==> src/rtl/ex_operand_stage.sv <==
// ex_operand_stage: ID/EX register with EX/MEM and MEM/WB forwarding, operand muxes and load-use hazard detect; in: decode fields, forwarding buses, ex_hold/flush; out: SrcA/SrcB/Operation, EX control, store data, hazard_stall
module ex_operand_stage (
  input  logic        clk,
  input  logic        reset,
  input  logic        id_valid,
  input  logic [31:0] id_rs1_data,
  input  logic [31:0] id_rs2_data,
  input  logic [31:0] id_imm,
  input  logic [31:0] id_pc,
  input  logic [4:0]  id_rs1,
  input  logic [4:0]  id_rs2,
  input  logic [4:0]  id_rd,
  input  logic        id_uses_rs2,
  input  logic [3:0]  id_alu_op,
  input  logic        id_alusrc_imm,
  input  logic        id_srca_pc,
  input  logic        id_regwrite,
  input  logic        id_memread,
  input  logic        id_memwrite,
  input  logic        exmem_regwrite,
  input  logic [4:0]  exmem_rd,
  input  logic [31:0] exmem_result,
  input  logic        memwb_regwrite,
  input  logic [4:0]  memwb_rd,
  input  logic [31:0] memwb_data,
  input  logic        ex_hold,
  input  logic        flush,
  output logic [31:0] SrcA,
  output logic [31:0] SrcB,
  output logic [3:0]  Operation,
  output logic        ex_valid,
  output logic [4:0]  ex_rd,
  output logic        ex_regwrite,
  output logic        ex_memread,
  output logic        ex_memwrite,
  output logic [31:0] ex_store_data,
  output logic        hazard_stall
);
  typedef struct packed {
    logic        valid;
    logic [31:0] pc;
    logic [31:0] imm;
    logic [4:0]  rs1;
    logic [4:0]  rs2;
    logic [31:0] rs1_val;
    logic [31:0] rs2_val;
    logic [4:0]  rd;
    logic [3:0]  alu_op;
    logic        alusrc_imm;
    logic        srca_pc;
    logic        regwrite;
    logic        memread;
    logic        memwrite;
  } entry_t;
  localparam entry_t bubble = '{alu_op: 4'b0010, default: '0};
  entry_t entry_q, entry_d, held, loaded;
  logic [31:0] rs1_fwd, rs2_fwd;
  always_comb begin
    held = entry_q;
    held.rs1_val = memwb_regwrite && |memwb_rd && memwb_rd == entry_q.rs1 ? memwb_data : entry_q.rs1_val;
    held.rs2_val = memwb_regwrite && |memwb_rd && memwb_rd == entry_q.rs2 ? memwb_data : entry_q.rs2_val;
    loaded = '{valid: 1'b1, pc: id_pc, imm: id_imm, rs1: id_rs1, rs2: id_rs2,
               rs1_val: id_rs1_data, rs2_val: id_rs2_data, rd: id_rd, alu_op: id_alu_op,
               alusrc_imm: id_alusrc_imm, srca_pc: id_srca_pc, regwrite: id_regwrite,
               memread: id_memread, memwrite: id_memwrite};
    hazard_stall = entry_q.valid && entry_q.memread && |entry_q.rd && id_valid &&
                   (entry_q.rd == id_rs1 || (id_uses_rs2 && entry_q.rd == id_rs2));
    entry_d = flush ? bubble : ex_hold ? held : hazard_stall || !id_valid ? bubble : loaded;
    rs1_fwd = exmem_regwrite && |exmem_rd && exmem_rd == entry_q.rs1 ? exmem_result :
              memwb_regwrite && |memwb_rd && memwb_rd == entry_q.rs1 ? memwb_data : entry_q.rs1_val;
    rs2_fwd = exmem_regwrite && |exmem_rd && exmem_rd == entry_q.rs2 ? exmem_result :
              memwb_regwrite && |memwb_rd && memwb_rd == entry_q.rs2 ? memwb_data : entry_q.rs2_val;
    SrcA = entry_q.srca_pc ? entry_q.pc : rs1_fwd;
    SrcB = entry_q.alusrc_imm ? entry_q.imm : rs2_fwd;
    ex_store_data = rs2_fwd;
    Operation = entry_q.alu_op;
    ex_valid = entry_q.valid;
    ex_rd = entry_q.rd;
    ex_regwrite = entry_q.regwrite;
    ex_memread = entry_q.memread;
    ex_memwrite = entry_q.memwrite;
  end
  always_ff @(posedge clk) entry_q <= reset ? bubble : entry_d;
endmodule
==> config.mk <==
export PLATFORM = ihp-sg13g2
export DESIGN_NAME = ex_operand_stage
export DESIGN_NICKNAME = d
export VERILOG_FILES = /design/src/rtl/ex_operand_stage.sv
export SDC_FILE = /design/constraint.sdc
export NUM_CORES = 1
export LEC_CHECK = 0
export BUFFER_PORTS_ARGS = -buffer_cell sg13g2_buf_4
export CORE_AREA = 18 18 201 204
export DETAILED_ROUTE_END_ITERATION = 12
export DIE_AREA = 0 0 219 222
export PLACE_DENSITY = 0.79
export SLEW_MARGIN = 10
export SYNTH_ARGS = -nofsm -noshare
export SYNTH_HDL_FRONTEND = slang
export SYNTH_SLANG_ARGS = --single-unit
==> constraint.sdc <==
create_clock -name clk -period 2 [get_ports clk]
set_input_delay 0.4 -clock clk [delete_from_list [all_inputs] [get_ports clk]]
set_output_delay 0.4 -clock clk [all_outputs]
set_load 0.005 [all_outputs]
; ---- After elaboration in Yosys (flattened, before gate mapping)
; Index checks and enable logic that the tools add are counted.
[word_totals]
register_bits = 153
input_bits = 234
output_inout_bits = 110
[op_classes]
eq_ne = 6
n_mux = 8
reduce_logical = 18
[ops]
columns = operator, n
row1 = $mux W32, 6
row2 = $mux W153, 1
row3 = $mux W78, 1
row4 = $eq A5 B5 Y1, 6
row5 = $reduce_or A5 Y1, 3
row6 = $logic_and A1 B1 Y1, 11
row7 = $logic_or A1 B1 Y1, 2
row8 = $reduce_or A2 Y1, 1
row9 = $logic_not A1 Y1, 1

; ---- Longest topological paths before layout
; Gate-level depths: netlist of the first run.
[depth]
depth_word = 7
ltp_mapped = 9
depth_no_buf = 5

; ---- Worst setup path before layout of the first run
; No wires, ideal clock.
[synth_path]
path_type = input to output
from = input port memwb_rd[2]
to = output port SrcB[10]
t_arrival_ns = 1.320
required_time_ns = 1.600
path_slack_ns = 0.280
cell_stages = 8
path_buffers = 3
path_cell_list = nor4_1 a221oi_1 buf_4 and2_1 buf_4 buf_4 a221oi_1 o21ai_1
[synth_between]
elab_chain_len = 6
[synth_rtl]
columns = element, line
row1 = from (decl), 24  ; input logic [4:0] memwb_rd,
row2 = $reduce_or A5 Y1, 72  ; memwb_regwrite && |memwb_rd && memwb_rd == entry_q.rs2 ? memwb_data : entry_q.rs2_val;
row3 = $logic_and A1 B1 Y1, 72
row4 = $logic_and A1 B1 Y1 (*), 72
row5 = $mux W32 (*), 72
row6 = $mux W32 (*), 71  ; rs2_fwd = exmem_regwrite && |exmem_rd && exmem_rd == entry_q.rs2 ? exmem_result :
row7 = $mux W32 (*), 74  ; SrcB = entry_q.alusrc_imm ? entry_q.imm : rs2_fwd;
row8 = to (decl), 29  ; output logic [31:0] SrcB,
; Mark *: on every way between the ends. The rest lies on a longest branch, timed or not.

; ---- Final worst setup path of the first run
[layout_path]
from = register entry_q[79] (netlist name)
to = output port SrcB[8]
[layout_between]
elab_chain_len = 5
[layout_rtl]
columns = element, line
row1 = from (decl), 56  ; entry_t entry_q, entry_d, held, loaded;
row2 = from (signal assigned), 83  ; always_ff @(posedge clk) entry_q <= reset ? bubble : entry_d;
row3 = $eq A5 B5 Y1, 72
row4 = $logic_and A1 B1 Y1, 72
row5 = $mux W32, 72
row6 = $mux W32 (*), 71
row7 = $mux W32 (*), 74
; Marks and branches as above.

==> results of run 1 <==
[registers in the layout (all words and copies together), names as in the netlist]
name,count
Operation,4
ex_memread,1
ex_rd,5
ex_regwrite,1
ex_memwrite,1
ex_valid,1
entry_q,140
[cell usage in the layout, fill, tap and decap left out, types with 2 or more instances in the layout]
master and n:
sg13g2_buf_4 353, sg13g2_buf_2 46, sg13g2_buf_16 27, sg13g2_nor2_1 3, sg13g2_a22oi_1 2, sg13g2_a21oi_1 115
sg13g2_dfrbpq_2 5, sg13g2_or2_1 5, sg13g2_buf_8 72, sg13g2_nor3_2 4, sg13g2_nor4_2 3, sg13g2_inv_1 211
sg13g2_o21ai_1 319, sg13g2_a221oi_1 68, sg13g2_nand2_1 143, sg13g2_xnor2_1 7, sg13g2_nor4_1 4, sg13g2_and2_1 67
sg13g2_xor2_1 19, sg13g2_nand2_2 2, sg13g2_tiehi 153, sg13g2_nor3_1 10, sg13g2_and2_2 2, sg13g2_a21oi_2 46
sg13g2_buf_1 214, sg13g2_dfrbpq_1 148, sg13g2_and4_2 2
[tightest hold or removal path, delay by kind of cell]
| kind | cells | cell delay [ns] |
|---|---|---|
| compound gates | 1 | 0.05 |
| buf+inv | 2 | 0.09 |
[metal layers]
metal,wire length [um],track usage (%),vias to the layer above
Metal1,-,-,5850
Metal2,29400,40.3,5567
Metal3,25900,24.0,864
Metal4,6920,2.80,18
Metal5,122,0,-
[worst min path at each step]
| stage | end | start | depth (start not counted) |
|---|---|---|---|
| 3_3_place_gp | entry_q[103]$_SDFFE_PP0N_ | entry_q[103]$_SDFFE_PP0N_ | 2 |
| 2_1_floorplan | Operation[0]$_SDFFE_PP0N_ | Operation[0]$_SDFFE_PP0N_ | 2 |
| 3_5_place_dp | entry_q[113]$_SDFFE_PP0N_ | entry_q[113]$_SDFFE_PP0N_ | 2 |
| 6_report | entry_q[143]$_SDFFE_PP0N_ | id_pc[23] | 3 |
| 5_1_grt | entry_q[151]$_SDFFE_PP0N_ | id_pc[31] | 3 |
| 4_1_cts | Operation[0]$_SDFFE_PP0N_ | id_alu_op[0] | 3 |
[what timing repair did]
action / 4_1_cts / 5_1_grt
setup endpoints to repair: 96 / 96
gates resized for setup: 89 / 65
setup buffers: 23 / 19
pin swaps: 106 / 50
[metrics by stage]
stage	cell area, sq um	cells	TNS [ns]
floorplan	18500	1459	0
global placement	24900	1956	-9.28
detailed placement	24900	1957	-12.34
CTS	27200	2035	-13.17
global route	27900	2053	-23.81
finish	27900	2053	-15.63
[report_power, final]
part	switching [mW]	total [mW]	internal, mW
logic	0.454	0.953	0.499
registers	0.0211	4.24	4.22
clock network	1.12	3.50	2.38
total	1.59	8.69	7.10
[cell type report]
type,count,area share (%)
timing repair buffer,663,30.6
inverter,204,3.99
tie,153,3.99
sequential,153,26.9
clock inverter,7,0.137
clock buffer,49,5.40
multi-input combinational,824,29.0
[cell families after synthesis]
group                     count (synthesis)
DFF                                     153
and+or+nand+nor                         248
buffers and inverters                   329
other                                     1
xor gates and xnor gates                 26
AOI/OAI and AO/OA                       550
==> summary by stage, run 1 <==
Power and ir drop
The static power due to leakage is 609 nW. The total power per unit cell area is 312 nW/um^2. The highest ir drop seen on vdd is around 44 mV. The total power after layout is between 8 and 9 mW.

Timing
The hold violation count in the final report is 0. Based on the critical path, the design can be clocked at up to 441 MHz. The max-fanout violation count came to 1. Setup violations remaining at the end of the flow were counted as 96.

The final clock period utilization by the worst path is 113%. Subtracting the final worst setup slack from the clock period gives 2.27 ns. Setup repair after global routing could not meet its margin everywhere.

The number of max-slew violations in the final report is 0. The tightest hold path in the finished design has a slack of between 0.15 and 0.2 ns. The max-slew headroom at the worst pin is 84.9%. The clock skew is 0.00454 ns. After layout, the worst setup slack is -0.266 ns.

The transition time at the pin with the least slew margin is around 0.38 ns.

Worst setup path
The cell with the largest stage delay on the worst path is sg13g2_a221oi_1. The kind of end point of the critical path is an output port. The critical path goes through or2_1 > a221oi_1 > buf_2 > buf_2 > buf_8 > buf_16 > a21oi_2 > a221oi_1 > o21ai_1 > buf_4. The launch instance of the worst register-to-register path is ex_rd[3]$_SDFFE_PP0N_. In this run the number of cells on the critical path is 10.

The combined buffer and inverter count along the critical path is 5. The critical path start-end classification is register to output port. The data required time at the worst endpoint is 1.60 ns.

The worst setup path is launched from a register. Across all register-to-register paths, the minimum setup slack is 0.30 ns. On the worst path, the slowest cell contributes a delay of 0.27 ns. Along the worst path, the maximum fanout reaches 6. Broken down by cell family, the worst path's largest delay share belongs to compound AO/OA/AOI/OAI gates. The critical path ends at SrcB[8]. The number of cells on the worst reg-to-reg path is 8.

Tracing the worst setup path back leads to its startpoint at entry_q[79]$_SDFFE_PP0N_. The critical register-to-register path endpoint is entry_q[58]$_SDFF_PP0_. The critical path arrival is roughly 1.9 ns.

Outcome
The run finished, with violations left. The final reports fail on fanout limit, setup timing.

Synthesis
After Yosys synthesis, and, or, nand and nor cells account for 11.7% of the synthesized area. The mux cell area share after synthesis is 0%. The total number of yosys warnings is 1.

The post-synthesis instance area is 17,400 sq um. The parity-gate share of the synthesized area counting xor and xnor cells is under 10%. The sequential fraction of the synthesis area is 43.1%. The number of instances in the synthesized netlist is 1,307. The leading register cell type out of synthesis is sg13g2_dfrbpq_1.

After synthesis, the most frequently instantiated cells are sg13g2_o21ai_1 (319), sg13g2_inv_1 (204), sg13g2_a21oi_1 (161), sg13g2_dfrbpq_1 (153), sg13g2_nand2_1 (144). The number of different library cells used by synthesis comes to 24. The synthesized design spends more area on one cell type than any other, namely sg13g2_dfrbpq_1. The fraction of synthesized cell area taken by the top area cell type is 43.1%. By area the synthesized netlist is led by sg13g2_dfrbpq_1 (43%), sg13g2_o21ai_1 (17%), sg13g2_a21oi_1 (8.4%), sg13g2_inv_1 (6.4%), sg13g2_nand2_1 (6.0%). The synthesized area divided by synthesized cell count is 13.3 sq um. The most numerous cell in the Yosys netlist is sg13g2_o21ai_1. Summing the areas of all compound-gate instances in the mapped netlist gives 30.9% of the synthesized area. The number of synthesized register bits is 153. The largest family of logic cells by synthesized area is compound AO/OA/AOI/OAI gates.

Die
For this configuration, the core starts out at a cell density of 52.5%. The total die area is between 40,000 and 50,000 sq um. In this run the count of I/O pins placed on the die edge is 344. The height of the die is around 220 um. The number of standard-cell rows in the floorplan is 48.

The placeable core region is 33,100 sq um. The tap cell instance count is 0. The die is 219 um wide.

Global route
The pin count of the biggest net entering global routing is 17. The total routing usage reported by global routing is 16.2%. Global routing finished with a remaining overflow of 0.

The first global-routing pass estimated just under 90,000 um of wire. The initial antenna violation count was 0. The via count of the first global-routing pass came to roughly 12,000.

Clock network
The total CTS buffers is 49. The cell sitting at the root of the clock tree is a sg13g2_buf_8. In this run the deepest clock path goes through 3 buffers. Buffers inserted to repair hold after CTS numbered 0. The clock-pin slew on the worst setup and hold paths is 0.03 ns.

The CTS sink count is 153. The clock latency on the worst-skew pair is 0.37 ns. The clock tree from TritonCTS is done. The H-tree depth reported by CTS is 5.

Final layout
In the final layout, the multi-input gates occupy 8070 sq um. Registers take between 7000 and 8000 sq um. In the final design database the tool counted around 2,300 nets. The area growth from synthesis to layout is 60.3%.

Cells with a size suffix above 1 make up 27.4% of the layout. After filler insertion, the fill cell instance count of the layout stands at 1,235. The number of diodes added for antenna fixing is 0. The utilization of the core after routing is 84.2%.

Route
The routed wire length per instance is roughly 30 um. The via-per-instance ratio is between 5 and 6. For this run, design rule violations remaining after detail routing come to 0.

After the first detailed-routing iteration, the DRC count stood at 1,087. The overall via count from detail_route is around 12,000. The count of nets left with antenna violations once routing finished came out at 0.

After detailed routing, the total wire length is slightly above 60,000 um. The first detailed-routing pass took 5 iterations.

Placement
The congestion estimate from routability-driven global placement came to 0.603. The total half-perimeter wirelength after legalization and detailed placement is 49,700 um. OpenSTA, run right after detailed placement, puts the worst setup slack at -0.228 ns. The number of buffer cells added on primary ports is 343.

Min path
The path class of the lowest-slack min-delay path is primary input to register.

Run
The max capacitance violation total is 0.
(Power assumes the default switching activity.)
==> run 2: changes to the inputs <==
Settings changed: CORE_AREA 18 18 201 204 to 30 30 213 216, CTS_CLUSTER_SIZE set to 4, DIE_AREA 0 0 219 222 to 0 0 243 246.
==> summary by stage, run 2 (synthesis results as in run 1) <==
Outcome
The flow ran to the end, but the final reports show violations. The checks that failed: fanout limit, setup timing.

Final layout
Leaving out fill and tap cells, the most frequent cell in the layout is sg13g2_buf_4. Measured on the finished design, the core utilization comes to approximately four fifths. The library cells used most frequently in the layout, excluding fill and tap cells, are sg13g2_buf_4 (365), sg13g2_o21ai_1 (319), sg13g2_inv_1 (211). The number of flip-flops in the largest register is 140. The post-route netlist has a little over a quarter of its cells at a drive strength greater than 1.

In the final design database the tool counted 2,263 nets. The most flop-heavy register is entry_q. The area overhead of the layout relative to synthesis is 57.1%. The finished cells cover 27,300 sq um. The number of antenna diodes in the final layout is 0. The number of non-filler instances in the completed layout is 2,034.

Power and ir drop
The static power due to leakage is 659 nW. Dividing total power by cell area gives a power density of 316 nW/um^2. The analysis attributes to net switching a power of 1.57 mW.

The fraction of power spent switching nets is 18.1%. Registers are responsible for 49.2% of the overall power. The highest ir drop seen on vdd is 10.6 mV.

Summing internal, switching and leakage power gives around 8.6 mW. The internal power of the cells totals just over 7 mW. The clock network fraction of total power is around two fifths. Combinational logic is responsible for 10.4% of the overall power.

Die
The floorplan has 49 rows. Measured along the x axis, the die boundary spans around 240 um. The die covers 59,800 sq um. The flow inserted 0 tap cells. For this configuration, the core starts out at a cell density of about half. The top-level I/O count is 344. From bottom edge to top edge, the die measures ~250 um.

After floorplanning, the core was sized to cover between 30,000 and 40,000 sq um.

Global route
Summed over all layers, the global routing overflow is 0. Global routing used 14.0% of the available tracks across all layers. The via count of the first global-routing pass is 11,700. The initial antenna violation count is 0. The first global-routing pass estimated 92,200 um of wire. The pin count of the biggest net entering global routing is 17.

Timing
The final clock period utilization by the worst path is 110%. Setup repair after global routing could not meet its margin everywhere. The final setup violation count is 95. The total negative slack is -8.29 ns. The number of max-slew violations in the final report was 0. The hold violation count in the final report came to 0. The clock skew is 0.00894 ns. The final worst hold slack is 0.197 ns. Based on the critical path, the design can be clocked at up to 456 MHz. In this run the tightest slew margin relative to its limit is 85.3%.

For the finished layout, the period the worst path requires is 2.19 ns. Once routing completed, OpenROAD measured the worst setup slack at -0.195 ns. The transition time at the pin with the least slew margin is 0.370 ns. The max-fanout violation count came to 1.

Route
For this run, design rule violations remaining after detail routing come to 0. The iteration count of the initial detailed-routing pass is 5. The wire length reported by the detailed router is 64,800 um. The via-per-instance ratio is 5.86. The final route contains 11,900 vias. Dividing the detail-routed wire length by the instance count gives 31.8 um. In this run, the number of DRC markers left after iteration 0 of detailed routing was 1,127.

The number of nets with antenna violations after detailed routing is 0.

Worst setup path
In this run the worst path has a maximum fanout of 6. The sort of element at the start of the critical path is a register. The kind of end point of the critical path is an output port. At the worst endpoint, the required time is 1.60 ns.

The critical path start-end classification is register to output port. Data on the critical path arrives at its endpoint at 1.79 ns.

Clock network
The clock-pin slew on the worst setup and hold paths is 0.03 ns. In this run the number of H-tree levels came out at 5. Clock tree synthesis inserted a total of between 40 and 50 buffers. The number of buffers on the longest clock path is 3. TritonCTS built the clock tree. The clock net in this run drives a total of 153 sinks. The later pin in the worst-skew pair is clocked with a latency of 0.38 ns. In this run, post-CTS hold repair placed 0 buffers.

In this run the clock root is driven by a sg13g2_buf_8.

Min path
The path class of the lowest-slack min-delay path is primary input to register.

Run
The tool flagged a number of max-cap violations equal to 0.

Placement
Port buffering added 343 buffers. Timing analysis after detailed placement gives a worst setup slack of -0.175 ns. The total instance count after detailed placement is 1,941. The post-detailed-placement cell area is 24,900 sq um.

The final weighted congestion of routability-driven global placement is 0.623. The HPWL after detailed placement is 53,500 um.
==> run 2: power by group through the flow <==
stage / Sequential [mW] / Clock, mW / Combinational [mW]
after floorplan: 4.27 / 0 / 0.276
after global placement: 4.27 / 0 / 0.820
after detailed placement: 4.28 / 0 / 0.832
after CTS: 4.24 / 3.51 / 0.867
after global routing: 4.24 / 3.67 / 0.961
final: 4.24 / 3.49 / 0.896
==> run 2: path summary, 6_finish.rpt <==
check        slack (ns)                 startpoint                        end  cells after the start
min reg2reg        0.28  entry_q[148]$_SDFFE_PP0N_  entry_q[148]$_SDFFE_PP0N_                      2
max               -0.19   entry_q[84]$_SDFFE_PP0N_                   SrcA[17]                      9
min                0.20                  id_pc[17]  entry_q[137]$_SDFFE_PP0N_                      3
max reg2reg        0.16      ex_rd[4]$_SDFFE_PP0N_     entry_q[58]$_SDFF_PP0_                     10
==> run 2: cell type report <==
cell class	count	area [sq um]
fill	1434	6480
inverter	204	1110
clock buffer	49	1500
sequential	153	7510
clock inverter	7	38.1
tie	153	1110
timing repair buffer	644	8120
multi-input combinational	824	7910
==> run 2: metal layers <==
layer	global-route usage, %	routed length [um]
Metal5	0	72
Metal4	2.37	6870
Metal3	21.7	28300
Metal2	33.3	29500
==> run 2: what timing repair did <==
item,CTS,global route
pin swaps,91,36
resized for setup,85,26
setup endpoints to repair,97,97
setup buffers,26,12
==> run 2: worst max-delay path, stage by stage, from the launching register on <==
cell and delay [ns]:
sg13g2_dfrbpq_2 0.21, sg13g2_xor2_1 0.12, sg13g2_nor4_2 0.16, sg13g2_buf_2 0.14, sg13g2_and2_2 0.17, sg13g2_buf_8 0.12, sg13g2_buf_8 0.07, sg13g2_a221oi_1 0.09
sg13g2_o21ai_1 0.19, sg13g2_buf_4 0.15
==> run 3: changes to the inputs <==
Settings changed: SETUP_SLACK_MARGIN set to 0.2.
==> summary by stage, run 3 (synthesis results as in run 1) <==
Final layout
From synthesis to final layout, the design area changed by 57.5%. The library cell used most frequently in the layout, excluding fill and tap cells, is sg13g2_buf_4. The register with the most flip-flops in the layout has 140 of them. At the end of the flow, the number of nets in the layout was 2,265. In the layout the commonest cells are sg13g2_buf_4 (363), sg13g2_o21ai_1 (319), sg13g2_inv_1 (211). The number of antenna diodes in the final layout is 0. The number of non-filler instances in the completed layout is between 2,000 and 2,500. The most flop-heavy register is entry_q. The share of layout cells above drive strength 1 is 27.0%.

Timing
On the final layout, the worst clock skew is around 0.009 ns. The max-slew headroom at the worst pin is 84.9%. The post-route worst setup slack is -0.166 ns. The total negative slack is -8.72 ns. The max-fanout violation count is 1.

Setup repair after global routing could not meet its margin everywhere. The final critical-path required period is 2.17 ns. Derived from the worst setup path, the maximum achievable clock frequency is 462 MHz. Dividing the final minimum period by the clock period gives 108%. The hold violation count in the final report was 0.

The transition time at the pin with the least slew margin is 0.378 ns. The number of max-slew violations in the final report is 0. The final setup violation count is 96. The final worst hold slack is approximately 0.2 ns.

Die
In this run the count of I/O pins placed on the die edge is around 340. The tap cell instance count is 0. The initialized floorplan defines 49 standard-cell rows. The height of the die is roughly 250 um. The core region is 33,800 sq um. The effective utilization at floorplan is 51.4%. The floorplan step defined a die boundary enclosing 59,800 sq um.

The horizontal die dimension is 243 um.

Clock network
In this run, CTS created clock tree buffers numbering 49. The hold buffer count at CTS is 0. The CTS sink count is 153. The number of buffers on the longest clock path is 3. The clock-pin slew on the worst setup and hold paths is ~0.030 ns.

The H-tree depth reported by CTS is 5. At the later pin of the worst-skew pair, clock insertion delay measures 0.38 ns. TritonCTS built the clock tree. The master cell of the clock root buffer is sg13g2_buf_8.

Global route
The remaining global-route overflow is 0. The via count of the first global-routing pass came to 11,700. Entering global routing, the biggest net connects 17 pins. The first global-routing pass estimated 92,200 um of wire. For this run, the total global-route usage over all layers was measured as 14.0%. The initial antenna violation count is 0.

Min path
The tightest min-delay check is of the primary input to register type. The worst hold path terminates at entry_q[137]$_SDFFE_PP0N_. The beginning of the worst hold path is id_pc[17]. The count of cells along the worst hold path is 3.

Route
The wire length reported by the detailed router is 65,200 um. The routed layout has ~12,000 vias. The iteration-0 DRC count of the detailed router is 1,125. In this run the remaining antenna-violating nets after routing total 0. After detailed routing, the average wire length per cell comes to 32.0 um.

The via-per-instance ratio is 5.90. The iteration count of the initial detailed-routing pass is 5. In the routed design, unresolved DRC markers number 0.

Power and ir drop
The part of the power in combinational logic is 10.4%. The fraction of power spent switching nets is 18.1%. The highest ir drop seen on vdd is 6.99 mV.

In this run, flip-flops and latches consume 49.1% of the power. In this run, the clock network consumes 40.5% of the power. Internal power comes to 7.07 mW. For this design the ratio of total power to cell area is approximately 320 nW/um^2. In this run the static leakage power is roughly 660 nW. The analysis attributes to net switching a power of about 1.6 mW.

Placement
The count of buffers added on input and output ports is 343. The total half-perimeter wirelength after legalization and detailed placement is between 50,000 and 60,000 um. The total instance count after detailed placement is 1,941. At the end of routability-driven placement, the weighted congestion stood at between 0.6 and 0.7.

Run
The max capacitance violation total is 0.

Worst setup path
The critical path in this run is classified as register to output port. The kind of end point of the critical path is an output port. The worst register-to-register path begins at ex_rd[1]$_SDFFE_PP0N_.

The worst register-to-register path ends at entry_q[51]$_SDFF_PP0_. The worst setup path is launched from a register. The worst-case reg-to-reg path depth is 10. The biggest fanout along the worst timing path is 6.

The register-to-register setup slack is ~0.37 ns. The critical path arrival is 1.77 ns. For the worst setup path, the data required time is 1.60 ns.

Outcome
The flow ran to the end, but the final reports show violations. The final reports fail on fanout limit, setup timing.
[run 3: metrics by stage]
stage / worst slack [ns] / area, sq um / utilization, % / power, mW
5_1_grt: -0.272 / 27400 / 81.0 / 8.88
4_1_cts: -0.147 / 27100 / 80.3 / 8.62
3_3_place_gp: -0.131 / 24900 / 73.7 / 5.09
6_report: -0.166 / 27400 / 81.0 / 8.64
2_1_floorplan: 0.280 / 18500 / - / 4.54
3_5_place_dp: -0.175 / 24900 / 73.7 / 5.11
[run 3: critical path, cell delays in order (launching register included)]
cell and delay, ns:
sg13g2_dfrbpq_2 0.21, sg13g2_xor2_1 0.12, sg13g2_nor4_2 0.16, sg13g2_buf_2 0.14
sg13g2_and2_2 0.16, sg13g2_buf_8 0.11, sg13g2_buf_2 0.08, sg13g2_a221oi_1 0.09
sg13g2_o21ai_1 0.18, sg13g2_buf_4 0.15
[run 3: what timing repair did]
action	CTS	global route
setup buffers	28	11
pin swaps	94	39
gates resized for setup	90	34
setup endpoints to repair	97	106
[run 3: routing by layer]
metal / track usage [%] / wire length, um / vias to the layer above
Metal1: - / - / 5799
Metal2: 33.3 / 29700 / 5435
Metal3: 21.7 / 28200 / 759
Metal4: 2.34 / 7120 / 21
Metal5: 0 / 144 / -
[run 3: layout make-up]
cell class	count	area, sq um
tie cells	153	1110
fillers	1421	6400
flip-flops and latches	153	7520
repair buffers	646	8180
inverters	204	1110
clock inverters	7	38.1
clock buffers	49	1500
multi-input cells	824	7920
[run 3: power by group through the flow]
| stage | Combinational (mW) | Clock (mW) | Sequential [mW] |
|---|---|---|---|
| 5_1_grt | 0.964 | 3.67 | 4.24 |
| 4_1_cts | 0.868 | 3.51 | 4.24 |
| 6_report | 0.899 | 3.49 | 4.24 |
| 3_5_place_dp | 0.832 | 0 | 4.28 |
| 3_3_place_gp | 0.820 | 0 | 4.27 |
| 2_1_floorplan | 0.276 | 0 | 4.27 |
[run 3: how the worst max path moves through the flow]
| stage | from | endpoint | slack [ns] |
|---|---|---|---|
| 4_1_cts | entry_q[83]$_SDFFE_PP0N_ | SrcA[30] | -0.15 |
| 3_3_place_gp | memwb_rd[2] | SrcA[0] | -0.13 |
| 2_1_floorplan | memwb_rd[2] | SrcB[10] | 0.28 |
| 5_1_grt | entry_q[83]$_SDFFE_PP0N_ | SrcA[19] | -0.27 |
| 3_5_place_dp | memwb_rd[1] | SrcA[30] | -0.18 |
| 6_report | entry_q[84]$_SDFFE_PP0N_ | SrcA[17] | -0.17 |
